**config.mk**
```make
export PLATFORM = ihp-sg13g2
export DESIGN_NAME = fifo_rr_arbiter_flat
export DESIGN_NICKNAME = d
export VERILOG_FILES = /design/src/rtl/fifo_rr_arbiter_pkg.sv /design/src/rtl/fifo_rr_arbiter_if.sv /design/src/rtl/fifo_rr_arbiter_rr_pick.sv /design/src/rtl/fifo_rr_arbiter.sv /design/src/flat_wrapper.sv
export SDC_FILE = /design/constraint.sdc
export NUM_CORES = 1
export LEC_CHECK = 0
export ABC_AREA = 0
export BUFFER_PORTS_ARGS = -buffer_cell sg13g2_buf_2
export CAP_MARGIN = 5
export CORE_MARGIN = 22
export CORE_UTILIZATION = 46
export CTS_CLUSTER_SIZE = 5
export DETAILED_ROUTE_END_ITERATION = 16
export PLACE_DENSITY = 0.78
export REMOVE_ABC_BUFFERS = 1
export SKIP_CTS_REPAIR_TIMING = 1
export SYNTH_ARGS = -nofsm -noshare
export SYNTH_HDL_FRONTEND = slang
export SYNTH_SLANG_ARGS = --single-unit
```
**constraint.sdc**
```tcl
create_clock -name clock_i -period 1 [get_ports clock_i]
set_input_delay 0.05 -clock clock_i [delete_from_list [all_inputs] [get_ports clock_i]]
set_output_delay 0.05 -clock clock_i [all_outputs]
set_load 0.1 [all_outputs]
```
**src/rtl/fifo_rr_arbiter_pkg.sv**
```systemverilog
// Purpose : shared sizing constants, the requester-index type and a wrap helper for the arbiter slice.
// Latency : n/a (declarations only).
// Backpr. : n/a.
package fifo_arb_pkg;

  localparam int NUM_REQ_MAX   = 16;
  localparam int BURST_LEN_MAX = 16;
  localparam int ARB_ID_W      = $clog2(NUM_REQ_MAX);
  localparam int BURST_CNT_W   = $clog2(BURST_LEN_MAX);

  // Requester index wide enough for the largest supported requester count.
  typedef logic [ARB_ID_W-1:0] arb_id_t;

  // Next index in a ring of n entries.
  function automatic int wrap_inc(input int idx, input int n);
    return (idx + 1 >= n) ? 0 : idx + 1;
  endfunction

endpackage

```
**src/rtl/fifo_rr_arbiter_if.sv**
```systemverilog
// Purpose : bundles the requester-side and FIFO-side valid/ready signals of the arbiter.
// Latency : n/a (wiring only).
// Backpr. : n/a; req_ready and in_ready carry the backpressure.
// Ports   : req_valid/req_packet in, req_ready out (requester side);
//           in_valid/packet_in/grant_id out, in_ready in (FIFO side).
//           master = arbiter view, slave = producer/FIFO view.
interface fifo_rr_arbiter_if #(
  parameter type PACKET_T = logic [31:0],
  parameter int  NUM_REQ  = 4,
  parameter int  ID_W     = $clog2(NUM_REQ)
);

  logic [NUM_REQ-1:0] req_valid;
  logic [NUM_REQ-1:0] req_ready;
  PACKET_T            req_packet [NUM_REQ];
  logic               in_valid;
  logic               in_ready;
  PACKET_T            packet_in;
  logic [ID_W-1:0]    grant_id;

  modport master (
    input  req_valid, req_packet, in_ready,
    output req_ready, in_valid, packet_in, grant_id
  );

  modport slave (
    output req_valid, req_packet, in_ready,
    input  req_ready, in_valid, packet_in, grant_id
  );

endinterface

```
**src/rtl/fifo_rr_arbiter_rr_pick.sv**
```systemverilog
// Purpose : first set request at or after a start index, wrapping around the ring.
// Latency : purely combinational.
// Backpr. : none; the caller decides whether the pick is used.
// Ports   : req_i request vector, start_i search origin; idx_o picked index, found_o any request set.
module rr_pick
  import fifo_arb_pkg::*;
#(
  parameter int N = 4,
  parameter int W = $clog2(N)
) (
  input  logic [N-1:0] req_i,
  input  logic [W-1:0] start_i,
  output logic [W-1:0] idx_o,
  output logic         found_o
);

  always_comb begin
    int cand;
    idx_o   = '0;
    found_o = 1'b0;
    cand    = int'(start_i);
    // Walk the ring once from start_i; the first hit wins.
    for (int i = 0; i < N; i++) begin
      if (!found_o && req_i[cand[W-1:0]]) begin
        found_o = 1'b1;
        idx_o   = cand[W-1:0];
      end
      cand = wrap_inc(cand, N);
    end
  end

endmodule

```
**src/rtl/fifo_rr_arbiter.sv**
```systemverilog
// Purpose : round-robin arbiter (with optional burst hold) feeding one FIFO input port.
// Latency : one cycle; a packet accepted at edge N is on packet_in from N.
// Backpr. : a held packet (in_valid & !in_ready) stalls all requesters; drain and load share an edge.
// Ports   : clock_i, reset_ni (async active-low);
//           bus (master modport) carries the requester and FIFO handshakes.
module fifo_rr_arbiter
  import fifo_arb_pkg::*;
#(
  parameter type PACKET_T  = logic [31:0],
  parameter int  NUM_REQ   = 4,   // 2..NUM_REQ_MAX
  parameter int  BURST_LEN = 1,   // 1..BURST_LEN_MAX
  parameter int  ID_W      = $clog2(NUM_REQ)
) (
  input  logic                clock_i,
  input  logic                reset_ni,
  fifo_rr_arbiter_if.master   bus
);

  localparam logic [ID_W-1:0]        LAST_RST = ID_W'(NUM_REQ - 1);
  localparam logic [BURST_CNT_W-1:0] CNT_ONE  = BURST_CNT_W'(1);

  logic                   in_valid_q, in_valid_d;
  PACKET_T                packet_q, packet_d;
  logic [ID_W-1:0]        grant_q, grant_d;
  logic [ID_W-1:0]        last_q, last_d;
  logic [BURST_CNT_W-1:0] burst_cnt_q, burst_cnt_d;

  logic            load_en;
  logic            burst_done;
  logic            hold;
  logic            accept;
  logic            rr_found;
  logic [ID_W-1:0] rr_idx;
  logic [ID_W-1:0] start;
  logic [ID_W-1:0] sel;

  // Round-robin search origin: one past the last accepted requester.
  always_comb begin
    int start_int;
    start_int = wrap_inc(int'(last_q), NUM_REQ);
    start     = start_int[ID_W-1:0];
  end

  rr_pick #(
    .N (NUM_REQ),
    .W (ID_W)
  ) u_rr_pick (
    .req_i   (bus.req_valid),
    .start_i (start),
    .idx_o   (rr_idx),
    .found_o (rr_found)
  );

  assign load_en    = !in_valid_q || bus.in_ready;
  // burst_cnt saturates at BURST_LEN-1, so "done" is a simple compare.
  assign burst_done = int'(burst_cnt_q) >= (BURST_LEN - 1);
  assign hold       = bus.req_valid[last_q] && !burst_done;
  assign sel        = hold ? last_q : rr_idx;
  // rr_found is true whenever any request is valid, including the hold case.
  assign accept     = load_en && rr_found;

  // Ready decode depends only on handshake state, never on packet data.
  always_comb begin
    bus.req_ready = '0;
    for (int i = 0; i < NUM_REQ; i++) begin
      bus.req_ready[i] = accept && (sel == ID_W'(i));
    end
  end

  always_comb begin
    in_valid_d  = in_valid_q;
    packet_d    = packet_q;
    grant_d     = grant_q;
    last_d      = last_q;
    burst_cnt_d = burst_cnt_q;
    if (load_en) begin
      if (accept) begin
        in_valid_d = 1'b1;
        packet_d   = bus.req_packet[sel];
        grant_d    = sel;
        if (sel == last_q) begin
          // Saturate so a lone requester never wraps the count back into
          // hold range and starves the others when they arrive.
          if (!burst_done) begin
            burst_cnt_d = burst_cnt_q + CNT_ONE;
          end
        end else begin
          burst_cnt_d = '0;
          last_d      = sel;
        end
      end else begin
        // Nothing to load: the slot empties, data/id keep their old values.
        in_valid_d = 1'b0;
      end
    end
  end

  always_ff @(posedge clock_i or negedge reset_ni) begin
    if (!reset_ni) begin
      in_valid_q  <= 1'b0;
      packet_q    <= '0;
      grant_q     <= '0;
      last_q      <= LAST_RST;
      burst_cnt_q <= '0;
    end else begin
      in_valid_q  <= in_valid_d;
      packet_q    <= packet_d;
      grant_q     <= grant_d;
      last_q      <= last_d;
      burst_cnt_q <= burst_cnt_d;
    end
  end

  assign bus.in_valid  = in_valid_q;
  assign bus.packet_in = packet_q;
  assign bus.grant_id  = grant_q;

endmodule

```
**src/flat_wrapper.sv**
```systemverilog
// flat-port wrapper written by rule: the top's interface ports become plain ports
module fifo_rr_arbiter_flat import fifo_arb_pkg::*;
#(
  parameter type PACKET_T  = logic [31:0],
  parameter int  NUM_REQ   = 4,                    
  parameter int  BURST_LEN = 1,                      
  parameter int  ID_W      = $clog2(NUM_REQ)
)
  (clock_i, reset_ni, bus_req_valid, bus_req_packet, bus_in_ready, bus_req_ready, bus_in_valid, bus_packet_in, bus_grant_id);
  fifo_rr_arbiter_if #(.PACKET_T(PACKET_T), .NUM_REQ(NUM_REQ), .ID_W(ID_W)) bus_i ();
  input  logic clock_i;
  input  logic reset_ni;
  input wire logic [$bits(bus_i.req_valid)-1:0] bus_req_valid;
  input wire logic [$bits(bus_i.req_packet)-1:0] bus_req_packet;
  input wire logic [$bits(bus_i.in_ready)-1:0] bus_in_ready;
  output wire logic [$bits(bus_i.req_ready)-1:0] bus_req_ready;
  output wire logic [$bits(bus_i.in_valid)-1:0] bus_in_valid;
  output wire logic [$bits(bus_i.packet_in)-1:0] bus_packet_in;
  output wire logic [$bits(bus_i.grant_id)-1:0] bus_grant_id;
  assign bus_i.req_valid = bus_req_valid;
  assign bus_i.req_packet = {>>{bus_req_packet}};
  assign bus_i.in_ready = bus_in_ready;
  assign bus_req_ready = bus_i.req_ready;
  assign bus_in_valid = bus_i.in_valid;
  assign bus_packet_in = bus_i.packet_in;
  assign bus_grant_id = bus_i.grant_id;
  fifo_rr_arbiter #(.PACKET_T(PACKET_T), .NUM_REQ(NUM_REQ), .BURST_LEN(BURST_LEN), .ID_W(ID_W)) u_core (.clock_i(clock_i), .reset_ni(reset_ni), .bus(bus_i));
endmodule
```
==> results of run 1 <==
power groups by stage:
stage | registers [W] | clock network, W | logic [W]
after floorplan | 0.00423 | 0 | 0.00160
after global placement | 0.00273 | 0 | 0.00447
after detailed placement | 0.00274 | 0 | 0.00456
after CTS | 0.00272 | 0.000729 | 0.00457
after global routing | 0.00277 | 0.000784 | 0.00518
final | 0.00273 | 0.000715 | 0.00492
worst paths after layout:
check | start | to | slack, ns | depth (start not counted)
worst max-delay path | u_core.last_q[1] | bus_req_ready[2] | -0.28 | 7
worst min-delay path | reset_ni | u_core.bus.packet_in[10] | 0.06 | 1
worst max register to register | u_core.last_q[1] | u_core.bus.packet_in[16] | -0.23 | 6
worst min register to register | u_core.bus.grant_id[1] | u_core.bus.grant_id[1] | 0.29 | 2
max in group asynchronous | reset_ni | u_core.bus.packet_in[18] | 0.59 | 3
min in group clock_i | bus_req_packet[99] | u_core.bus.packet_in[3] | 0.07 | 4
per-stage QoR:
stage	util	instance area [sq um]	worst slack [ns]	cells	hold WS, ns
2_1_floorplan	-	5600	-2.35	440	0.147
3_3_place_gp	0.627	8290	-0.224	707	0.274
3_5_place_dp	0.627	8290	-0.274	707	0.276
4_1_cts	0.638	8440	-0.425	719	0.0494
5_1_grt	0.660	8730	-0.376	728	0.0395
6_report	0.660	8730	-0.282	728	0.0605
metal layers:
layer,global-route usage,wire [um]
Metal3,0.159,8690
Metal2,0.231,9480
Metal5,0,5
Metal4,0.00405,810
final cells by class:
type                            instances  share of cell area
Multi-Input combinational cell        329               0.389
Timing Repair Buffer                  276               0.337
Sequential cell                        37               0.208
Inverter                               74              0.0497
Clock buffer                            9              0.0150
Clock inverter                          3             0.00187
cells by family after synthesis:
logic type | synth area share
AO/OA/AOI/OAI | 0.216
buffers and inverters | 0.181
flip-flops | 0.287
multiplexers | 0.0963
AND/OR/NAND/NOR | 0.220
state kept, by name, indices dropped and copies added, names as in the netlist:
| register | flops |
|---|---|
| u_core.last_q | 2 |
| u_core.bus.grant_id | 2 |
| u_core.bus.packet_in | 32 |
| u_core.bus.in_valid | 1 |
worst max-delay path, delay by kind of cell, from the launching register on:
kind	cells	cell delay [ns]
flops	1	0.22
simple gates	4	0.49
buf+inv	3	0.29
cells in the final DEF, fill, tap and decap left out, drive strengths merged, types with 2 or more instances in the layout:
master / instances
a21o: 11
nand2b: 27
nand3b: 2
nor3: 26
nor2b: 13
nand3: 13
and2: 23
nand2: 28
a21oi: 18
inv: 77
buf: 285
mux2: 32
o21ai: 96
dfrbpq: 37
a221oi: 12
nor2: 24
==> results by group, run 1 <==
Outcome
  • Status: finished, violations left
  • Violated checks: setup timing

Finish
  • Diode count: 0
  • Filler cells: slightly above 700
  • Multi-input gate area: approximately 0.0034 sq mm
  • Sequential Area: between 0.0015 and 0.002 sq mm
  • Layout area overhead: 38.3%
  • Fin nets: approximately 860
  • Share of post-route cells with drive strength above 1: 0.374

Synthesis
  • Share of the synthesized area in the top cell type: 0.287
  • Syn_area_per_cell: 13.1 sq um
  • Most instantiated library cell after synthesis: o21ai_1
  • FF+latch count, synth: 37
  • Top_reg_cell synth: dfrbpq_1
  • Post-synthesis cell count: roughly 480
  • Synth area leader: dfrbpq_1
  • Mapped Area: 0.00631 sq mm
  • Seq/Total Area, Yosys: 0.287
  • Post-synth top cells: o21ai_1 (96), inv_1 (73), dfrbpq_1 (37)
  • Synth cell types: 29
  • Ys Warns: 1
  • Synth top area cells: dfrbpq_1 (29%), o21ai_1 (14%), inv_1 (6.3%), mux2_1 (4.9%), buf_8 (4.9%)

Timing
  • Final WS setup: -0.282 ns
  • Final TNS setup: -6.95 ns
  • RSZ-0062 raised after global routing: yes
  • Least-Margin Pin Slew: ~0.23 ns
  • Clk_skew: roughly 0.0055 ns
  • Minimum clock period: approximately 1.3 ns
  • Final Max Tran Viols: 0
  • Final Setup Violations: 37
  • Final hold vios: 0
  • Final worst-path cycle share: 1.28
  • Relative slew margins: 0.906
  • Max-fanout violation count: 0
  • Fmax: 780 MHz

Floorplanning
  • Die width: 161 um
  • Initial core utilization: 0.477
  • Die Span Y: about 160 um
  • # rows: 30
  • TAP cells: 0
  • Die ar.: about 0.026 sq mm
  • Core footprint: 0.0132 sq mm
  • I/O pin total: about 170

Setup path
  • Worst setup path category: reg -> out
  • CP required: 0.95 ns
  • Worst path slowest cell: dfrbpq_2
  • Cell Chain, Critical Path: buf_8, nand3_1, nor2b_2, nor2b_2, buf_1, and3_2, buf_16
  • Data arrival, critical path: about 1.2 ns
  • Crit path max fanout: 8
  • Startpoint types: flop
  • Cell mode on critical path: nor2b_2
  • Slowest Stage Delay on Critical Path: ~0.22 ns
  • Setup crit end kind: output pin

Min path
  • HP Class: in -> async

Power and ir drop
  • Switching portion of total power: 0.426
  • Switching power: 0.00357 W
  • Internal: 0.00479 W
  • Power per cell area: between 900 and 1000 mW/mm^2
  • Total Power: roughly 0.0084 W
  • Clk pwr share: 0.086
  • Logic gate share of total power: 0.588
  • Pleak: around 350 nW
  • Peak supply drop: between 0.015 and 0.02 V
  • Flop pwr share: 0.326

Global routing
  • Gr usage total: 0.0964
  • Vias in the first global route: a little over 4000
  • Initial antenna violation count: 0
  • Largest net degree at the start of global routing: 9
  • First-pass GRT wire length: around 28 mm
  • Grt ovf: 0

Flow run
  • Max-Cap Viols: 0

Route
  • Final ANT Viol Nets: 0
  • Post-Route WL: 19.0 mm
  • DRT iter0 DRCs: 262
  • Vias: around 4000
  • Drt wl/cell: 26.1 um
  • First-pass iteration count of the detailed router: 5
  • Post-DR vias/cell: around 5.6
  • Residual DRC: 0

Clocking
  • Num Clock Sinks: 37
  • Number of buffers created by CTS: 9
  • CTS clk-pin slew, worst paths: around 0.040 ns
  • Max H-tree Level: 3
  • CTS tree: built
  • Worst-Skew Late Latency: between 0.2 and 0.25 ns
  • CTS max path bufs: 2
  • Clock root cell: buf_4

Placement
  • DP HPWL: ~16 mm
  • GPL Wtd Cong: around 0.6
  • Port Buffers: 173
Power figures use the tool's default switching activity.
==> inputs of run 2 (changes only) <==
--- a/config.mk
+++ b/config.mk
@@ -9,11 +9,12 @@
 export BUFFER_PORTS_ARGS = -buffer_cell sg13g2_buf_2
 export CAP_MARGIN = 5
 export CORE_MARGIN = 22
-export CORE_UTILIZATION = 46
+export CORE_UTILIZATION = 45
 export CTS_CLUSTER_SIZE = 5
 export DETAILED_ROUTE_END_ITERATION = 16
-export PLACE_DENSITY = 0.78
+export PLACE_DENSITY = 0.77
 export REMOVE_ABC_BUFFERS = 1
+export SETUP_SLACK_MARGIN = 0.02
 export SKIP_CTS_REPAIR_TIMING = 1
 export SYNTH_ARGS = -nofsm -noshare
 export SYNTH_HDL_FRONTEND = slang
==> results by group, run 2 (same netlist as run 1, synthesis figures left out) <==
Outcome
  • Status: finished, violations left
  • Violated checks: setup timing

Clocking
  • Max H-tree Level: 3 (unchanged)
  • Num Clock Sinks: 37 (unchanged)
  • CTS tree: built
  • CTS max path bufs: 2 (unchanged)
  • Number of buffers created by CTS: 9 (unchanged)
  • Worst-Skew Late Latency: 0.23 ns (about the same)
  • Clock root cell: buf_4
  • CTS clk-pin slew, worst paths: 0.05 ns (about the same)

Global routing
  • Gr usage total: 0.0924 (-0.00395)
  • Initial antenna violation count: 0 (unchanged)
  • Largest net degree at the start of global routing: 9 (unchanged)
  • Grt ovf: 0 (unchanged)
  • Vias in the first global route: 4119 (-0.84%)
  • First-pass GRT wire length: 27.5 mm (-2.0%)

Setup path
  • Crit path max fanout: 3 (-5)
  • CP required: 0.95 ns (about the same)
  • Worst path slowest cell: dfrbpq_2
  • Worst setup path category: reg -> out
  • Setup crit end kind: output pin
  • R2r setup slk: -0.24 ns (about the same)
  • Reg2reg end: u_core.bus.packet_in[21]
  • Startpoint types: flop
  • Worst r2r path cells: 8 (+2)
  • Cell Chain, Critical Path: nand2_2, o21ai_1, a221oi_1, buf_2, buf_1, and3_2, buf_16
  • R2r startpoint: u_core.last_q[0]
  • Data arrival, critical path: 1.21 ns (-0.02 ns)
  • Slowest Stage Delay on Critical Path: 0.21 ns (about the same)

Timing
  • Max-fanout violation count: 0 (unchanged)
  • Relative slew margins: 0.907 (about the same)
  • RSZ-0062 raised after global routing: yes
  • Least-Margin Pin Slew: 0.232 ns (-0.00225 ns)
  • Final Setup Violations: 37 (unchanged)
  • Final hold vios: 0 (unchanged)
  • Final WS setup: -0.262 ns (+0.0207 ns)
  • Final Max Tran Viols: 0 (unchanged)
  • Final worst-path cycle share: 1.26 (-0.0207)
  • Fmax: 793 MHz (+1.6%)
  • Minimum clock period: 1.26 ns (-0.0207 ns)
  • Clk_skew: 0.00769 ns (+0.00219 ns)

Power and ir drop
  • Power per cell area: 949 mW/mm^2 (-0.94%)
  • Flop pwr share: 0.324 (-0.002)
  • Logic gate share of total power: 0.588 (about the same)
  • Internal: 0.00481 W (+0.39%)
  • Pleak: 385 nW (+11%)
  • Switching portion of total power: 0.426 (about the same)
  • Peak supply drop: 0.0273 V (+64%)
  • Switching power: 0.00357 W (+0.26%)
  • Clk pwr share: 0.087 (about the same)

Route
  • First-pass iteration count of the detailed router: 4 (-1)
  • Final ANT Viol Nets: 0 (unchanged)
  • Residual DRC: 0 (unchanged)
  • Drt wl/cell: 25.7 um (-1.3%)
  • Post-Route WL: 18.8 mm (-1.1%)
  • DRT iter0 DRCs: 207 (-21%)
  • Vias: 4130 (+1.8%)
  • Post-DR vias/cell: 5.66 (+1.5%)

Finish
  • Max FFs per register: 32 (unchanged)
  • Final Cell Area: 0.00884 sq mm (+1.3%)
  • Sequential Area: 0.00182 sq mm (unchanged)
  • Fin nets: 864 (+0.23%)
  • Share of post-route cells with drive strength above 1: 0.390 (+0.0168)
  • Diode count: 0 (unchanged)
  • Commonest non-fill, non-tap cell in the layout: buf_2
  • Most frequent cells in the layout: buf_2 (196), o21ai_1 (96), inv_1 (75)
  • Filler cells: 737 (+3.7%)
  • Multi-input gate area: 0.00343 sq mm (+1.2%)
  • Layout area overhead: 40.1%
  • Final Non-Filler Cells: 730 (+0.27%)
  • Fin util: 0.639 (-0.0209)

Floorplanning
  • TAP cells: 0 (unchanged)
  • I/O pin total: 174 (unchanged)
  • Core footprint: 0.0138 sq mm (+4.6%)
  • Die Span Y: 162 um (+0.80%)
  • Die ar.: 0.0264 sq mm (+1.6%)
  • Initial core utilization: 0.456 (-0.0210)
  • Die width: 162 um (+0.80%)
  • # rows: 31 (+3.3%)

Min path
  • Hold EP: u_core.bus.in_valid
  • HP Class: in -> reg
  • Min-delay src: bus_in_ready
  • Hold Path Stages: 3

Placement
  • GPL Wtd Cong: 0.588 (-4.5%)
  • Cell area after placement: 0.00835 sq mm (+0.72%)
  • Dpl cells: 707 (unchanged)
  • Port Buffers: 173 (unchanged)
  • DP HPWL: 16.0 mm (-0.24%)

Flow run
  • Max-Cap Viols: 0 (unchanged)
==> run 2: cell count changes in the layout (fill, tap and decap cells not counted), sizes merged <==
cell,change
buf,+2
==> run 2: how the worst max path moves through the flow <==
stage                           startpoint  slack (ns)                       end  depth (start not counted)
after floorplan           u_core.last_q[1]       -2.35          bus_req_ready[1]                          3
after detailed placement  bus_req_valid[1]       -0.44  u_core.bus.packet_in[14]                          8
after global placement    bus_req_valid[1]       -0.41   u_core.bus.packet_in[3]                          8
after CTS                 u_core.last_q[0]       -0.39  u_core.bus.packet_in[13]                          7
final                     u_core.last_q[0]       -0.26          bus_req_ready[2]                          7
after global routing      u_core.last_q[0]       -0.33          bus_req_ready[3]                          8
==> run 2: final cells by class <==
cell class	count	share of cell area
timing repair buffer	278	0.340
inverter	74	0.0490
clock inverter	3	0.00185
multi-input combinational	329	0.388
sequential	37	0.205
clock buffer	9	0.0148
==> run 2: metal layers <==
layer,GRT usage,vias up,wire length (um)
Metal4,0.00452,0,864
Metal3,0.153,163,8770
Metal5,0,-,0
Metal2,0.220,1860,9160
Metal1,-,2107,-
==> run 2: power groups by stage <==
stage                     Combinational [W]  Sequential, W  Clock [W]
after floorplan                     0.00160        0.00423          0
after global placement              0.00453        0.00272          0
after detailed placement            0.00461        0.00273          0
after CTS                           0.00462        0.00271   0.000746
after global routing                0.00519        0.00276   0.000809
final                               0.00493        0.00272   0.000732
==> run 2: through the flow <==
stage	hold WS (ns)	TNS, ns	total power [W]	setup slack (ns)
finish	0.0443	-7.70	0.00839	-0.262
floorplan	0.147	-73.46	0.00583	-2.35
global placement	0.284	-11.42	0.00725	-0.413
detailed placement	0.281	-12.43	0.00734	-0.439
CTS	0.0476	-11.83	0.00807	-0.387
global route	0.0363	-9.72	0.00876	-0.333
==> run 2: worst max-delay path, delay by kind of cell, from the launching register on <==
family          cells  cell delay (ns)
buf+inv             3             0.34
simple gates        2             0.22
compound gates      2             0.21
flops               1             0.21
==> inputs of run 3 (changes only) <==
--- a/config.mk
+++ b/config.mk
@@ -9,7 +9,7 @@
 export BUFFER_PORTS_ARGS = -buffer_cell sg13g2_buf_2
 export CAP_MARGIN = 5
 export CORE_MARGIN = 22
-export CORE_UTILIZATION = 45
+export CORE_UTILIZATION = 40
 export CTS_CLUSTER_SIZE = 5
 export DETAILED_ROUTE_END_ITERATION = 16
 export PLACE_DENSITY = 0.77
@@ -18,4 +18,5 @@
 export SKIP_CTS_REPAIR_TIMING = 1
 export SYNTH_ARGS = -nofsm -noshare
 export SYNTH_HDL_FRONTEND = slang
+export SYNTH_HIERARCHICAL = 1
 export SYNTH_SLANG_ARGS = --single-unit
==> results by group, run 3 <==
Outcome
  • Status: finished, violations left
  • Violated checks: setup timing

Global routing
  • Initial antenna violation count: 0 (unchanged)
  • Largest net degree at the start of global routing: 9 (unchanged)
  • Grt ovf: 0 (unchanged)
  • First-pass GRT wire length: 17.3 mm (-37%)
  • Vias in the first global route: 2249 (-45%)
  • Gr usage total: 0.0774 (-0.0150)

Setup path
  • Crit path max fanout: 8 (+5)
  • Startpoint types: flop
  • Setup crit end kind: output pin
  • Data arrival, critical path: 1.45 ns (+0.24 ns)
  • Worst setup path category: reg -> out
  • CP required: 0.95 ns (about the same)

Clocking
  • Num Clock Sinks: 37 (unchanged)
  • Number of buffers created by CTS: 9 (unchanged)
  • Clock root cell: buf_4
  • CTS max path bufs: 2 (unchanged)
  • CTS clk-pin slew, worst paths: 0.04 ns (about the same)
  • CTS tree: built
  • Max H-tree Level: 3 (unchanged)
  • Worst-Skew Late Latency: 0.22 ns (about the same)

Timing
  • Final Max Tran Viols: 0 (unchanged)
  • Fmax: 665 MHz (-16%)
  • Max-fanout violation count: 0 (unchanged)
  • Minimum clock period: 1.50 ns (+0.243 ns)
  • Clk_skew: 0.00768 ns (-0.0000116 ns)
  • Final Setup Violations: 40 (+8.1%)
  • Final worst-path cycle share: 1.50 (+0.243)
  • Final TNS setup: -16.55 ns (-8.84 ns)
  • RSZ-0062 raised after global routing: yes
  • Final WS setup: -0.504 ns (-0.243 ns)
  • Relative slew margins: 0.908 (+0.00105)
  • Least-Margin Pin Slew: 0.230 ns (-0.00264 ns)
  • Final hold vios: 0 (unchanged)

Synthesis
  • Ys Warns: 5 (+4)
  • Post-synthesis cell count: 144 (-70%)
  • Seq/Total Area, Yosys: 0.428 (+0.140)
  • FF+latch count, synth: 37 (unchanged)
  • Main combinational cell family by area after synthesis: multiplexers
  • Mapped Area: 0.00424 sq mm (-33%)
  • Share of the synthesized area in the top cell type: 0.428 (+0.140)
  • Post-synthesis simple-gate area fraction: 0.0308 (-0.189)
  • Post-synth top cells: dfrbpq_1 (37), mux2_1 (34), mux4_1 (32)
  • XOR/XNOR share of the synthesized area: 0.00342 (+0.00342)
  • Synth cell types: 20 (-31%)
  • Syn_area_per_cell: 29.4 sq um (+120%)
  • Synth top area cells: dfrbpq_1 (43%), mux4_1 (29%), mux2_1 (15%), buf_16 (4.3%), buf_8 (2.2%)
  • Synth area leader: dfrbpq_1
  • Top_reg_cell synth: dfrbpq_1
  • Most instantiated library cell after synthesis: dfrbpq_1
  • Post-synthesis compound-gate area fraction: 0.0223 (-0.194)
  • Multiplexer area fraction after synthesis: 0.433 (+0.337)

Placement
  • Port Buffers: 173 (unchanged)
  • Place WS: -0.367 ns (+0.0719 ns)
  • DP HPWL: 11.0 mm (-31%)
  • GPL Wtd Cong: 0.653 (+11%)

Floorplanning
  • Initial core utilization: 0.404 (-0.0518)
  • TAP cells: 0 (unchanged)
  • Die width: 147 um (-9.5%)
  • # rows: 27 (-13%)
  • Die Span Y: 147 um (-9.5%)
  • I/O pin total: 174 (unchanged)
  • Die ar.: 0.0216 sq mm (-18%)
  • Core footprint: 0.0105 sq mm (-24%)

Power and ir drop
  • Clk pwr share: 0.058 (-0.029)
  • Total Power: 0.0114 W (+36%)
  • Internal: 0.00685 W (+42%)
  • Power per cell area: 1700 mW/mm^2 (+80%)
  • Logic gate share of total power: 0.660 (+0.072)
  • Flop pwr share: 0.282 (-0.042)
  • Switching power: 0.00457 W (+28%)
  • Pleak: 305 nW (-21%)
  • Switching portion of total power: 0.400 (-0.0261)
  • Peak supply drop: 0.0131 V (-52%)

Route
  • Wl on Metal2: 6.69 mm (-27%)
  • Metal3 wire length: 5.68 mm (-35%)
  • Vias: 2036 (-51%)
  • Post-Route WL: 12.6 mm (-33%)
  • DRT iter0 DRCs: 88 (-57%)
  • DR WL Metal4: 235 um (-73%)
  • First-pass iteration count of the detailed router: 4 (unchanged)
  • Residual DRC: 0 (unchanged)
  • Drt wl/cell: 33.5 um (+30%)
  • Post-DR vias/cell: 5.41 (-4.3%)
  • Final ANT Viol Nets: 0 (unchanged)

Finish
  • Filler cells: 504 (-32%)
  • Layout area overhead: 58.0%
  • Diode count: 0 (unchanged)
  • Share of post-route cells with drive strength above 1: 0.596 (+0.205)
  • Max FFs per register: 32 (unchanged)
  • Most frequent cells in the layout: buf_2 (179), dfrbpq_1 (35), mux2_1 (34)
  • Fin nets: 510 (-41%)
  • Commonest non-fill, non-tap cell in the layout: buf_2

Min path
  • HP Class: in -> async

Flow run
  • Max-Cap Viols: 0 (unchanged)
## run 3: changes by cell type after synthesis, sizes merged, moves of 23 or more
| cell | change |
|---|---|
| buf | -30 |
| nor2 | -23 |
| o21ai | -95 |
| inv | -69 |
| mux4 | +32 |
| nand2b | -23 |
| nand2 | -26 |
| and2 | -23 |
## run 3: path summary, 6_finish.rpt
kind                                     startpoint                       end  slack (ns)  cells past startpoint
min                                        reset_ni  u_core/bus.packet_in[14]        0.06                      1
min reg2reg                u_core/bus.packet_in[26]  u_core/bus.packet_in[26]        0.32                      1
max reg2reg                        u_core/last_q[0]  u_core/bus.packet_in[25]       -0.50                     10
max in group asynchronous                  reset_ni  u_core/bus.packet_in[20]        0.64                      2
max                                u_core/last_q[0]          bus_req_ready[0]       -0.50                     11
min in group clock_i                   bus_in_ready       u_core/bus.in_valid        0.09                      3
## run 3: layer usage
metal	part of all wire	vias to the layer above	GRT usage
Metal1	-	1101	-
Metal2	0.53	893	0.194
Metal3	0.45	40	0.124
Metal4	0.019	2	0
Metal5	0.00056	-	0
## run 3: critical path, stage by stage, from the launching register on
cell and delay [ns]:
dfrbpq_2 0.20, buf_1 0.09, nor2b_1 0.04, a21o_1 0.10, a221oi_1 0.20, buf_1 0.15
buf_8 0.09, buf_16 0.08, buf_2 0.08, nor3_2 0.03, buf_2 0.09, buf_16 0.09
## run 3: cell families (layout without fill, tap and decap cells)
kind of cell,after synthesis,after routing
compound gates,9,9
flops,37,37
buf+inv,17,249
mux,66,66
simple gates,14,14
xor+xnor,1,1
## run 3: area by class of cell
type | count | area [sq um] | area share
Inverter | 5 | 29.0 | 0.00433
Clock inverter | 3 | 16.3 | 0.00244
Timing Repair Buffer | 232 | 2590 | 0.386
Clock buffer | 9 | 131 | 0.0195
Multi-Input combinational cell | 90 | 2120 | 0.316
Sequential cell | 37 | 1820 | 0.271
## run 3: power by group through the flow
stage	logic (W)	clock network, W	registers, W
floorplan	0.00213	0	0.00529
global placement	0.00692	0	0.00325
detailed placement	0.00702	0	0.00325
CTS	0.00702	0.000688	0.00324
global route	0.00779	0.000742	0.00328
finish	0.00753	0.000662	0.00322
## run 3: metrics by stage
| stage | utilization | hold WS [ns] | cell area (sq um) | instances |
|---|---|---|---|---|
| finish | 0.639 | 0.0595 | 6700 | 376 |
| global route | 0.639 | 0.0484 | 6700 | 376 |
| CTS | 0.612 | 0.0559 | 6420 | 368 |
| detailed placement | 0.598 | 0.292 | 6270 | 356 |
| global placement | 0.598 | 0.290 | 6270 | 356 |
| floorplan | - | 0.147 | 3920 | 132 |
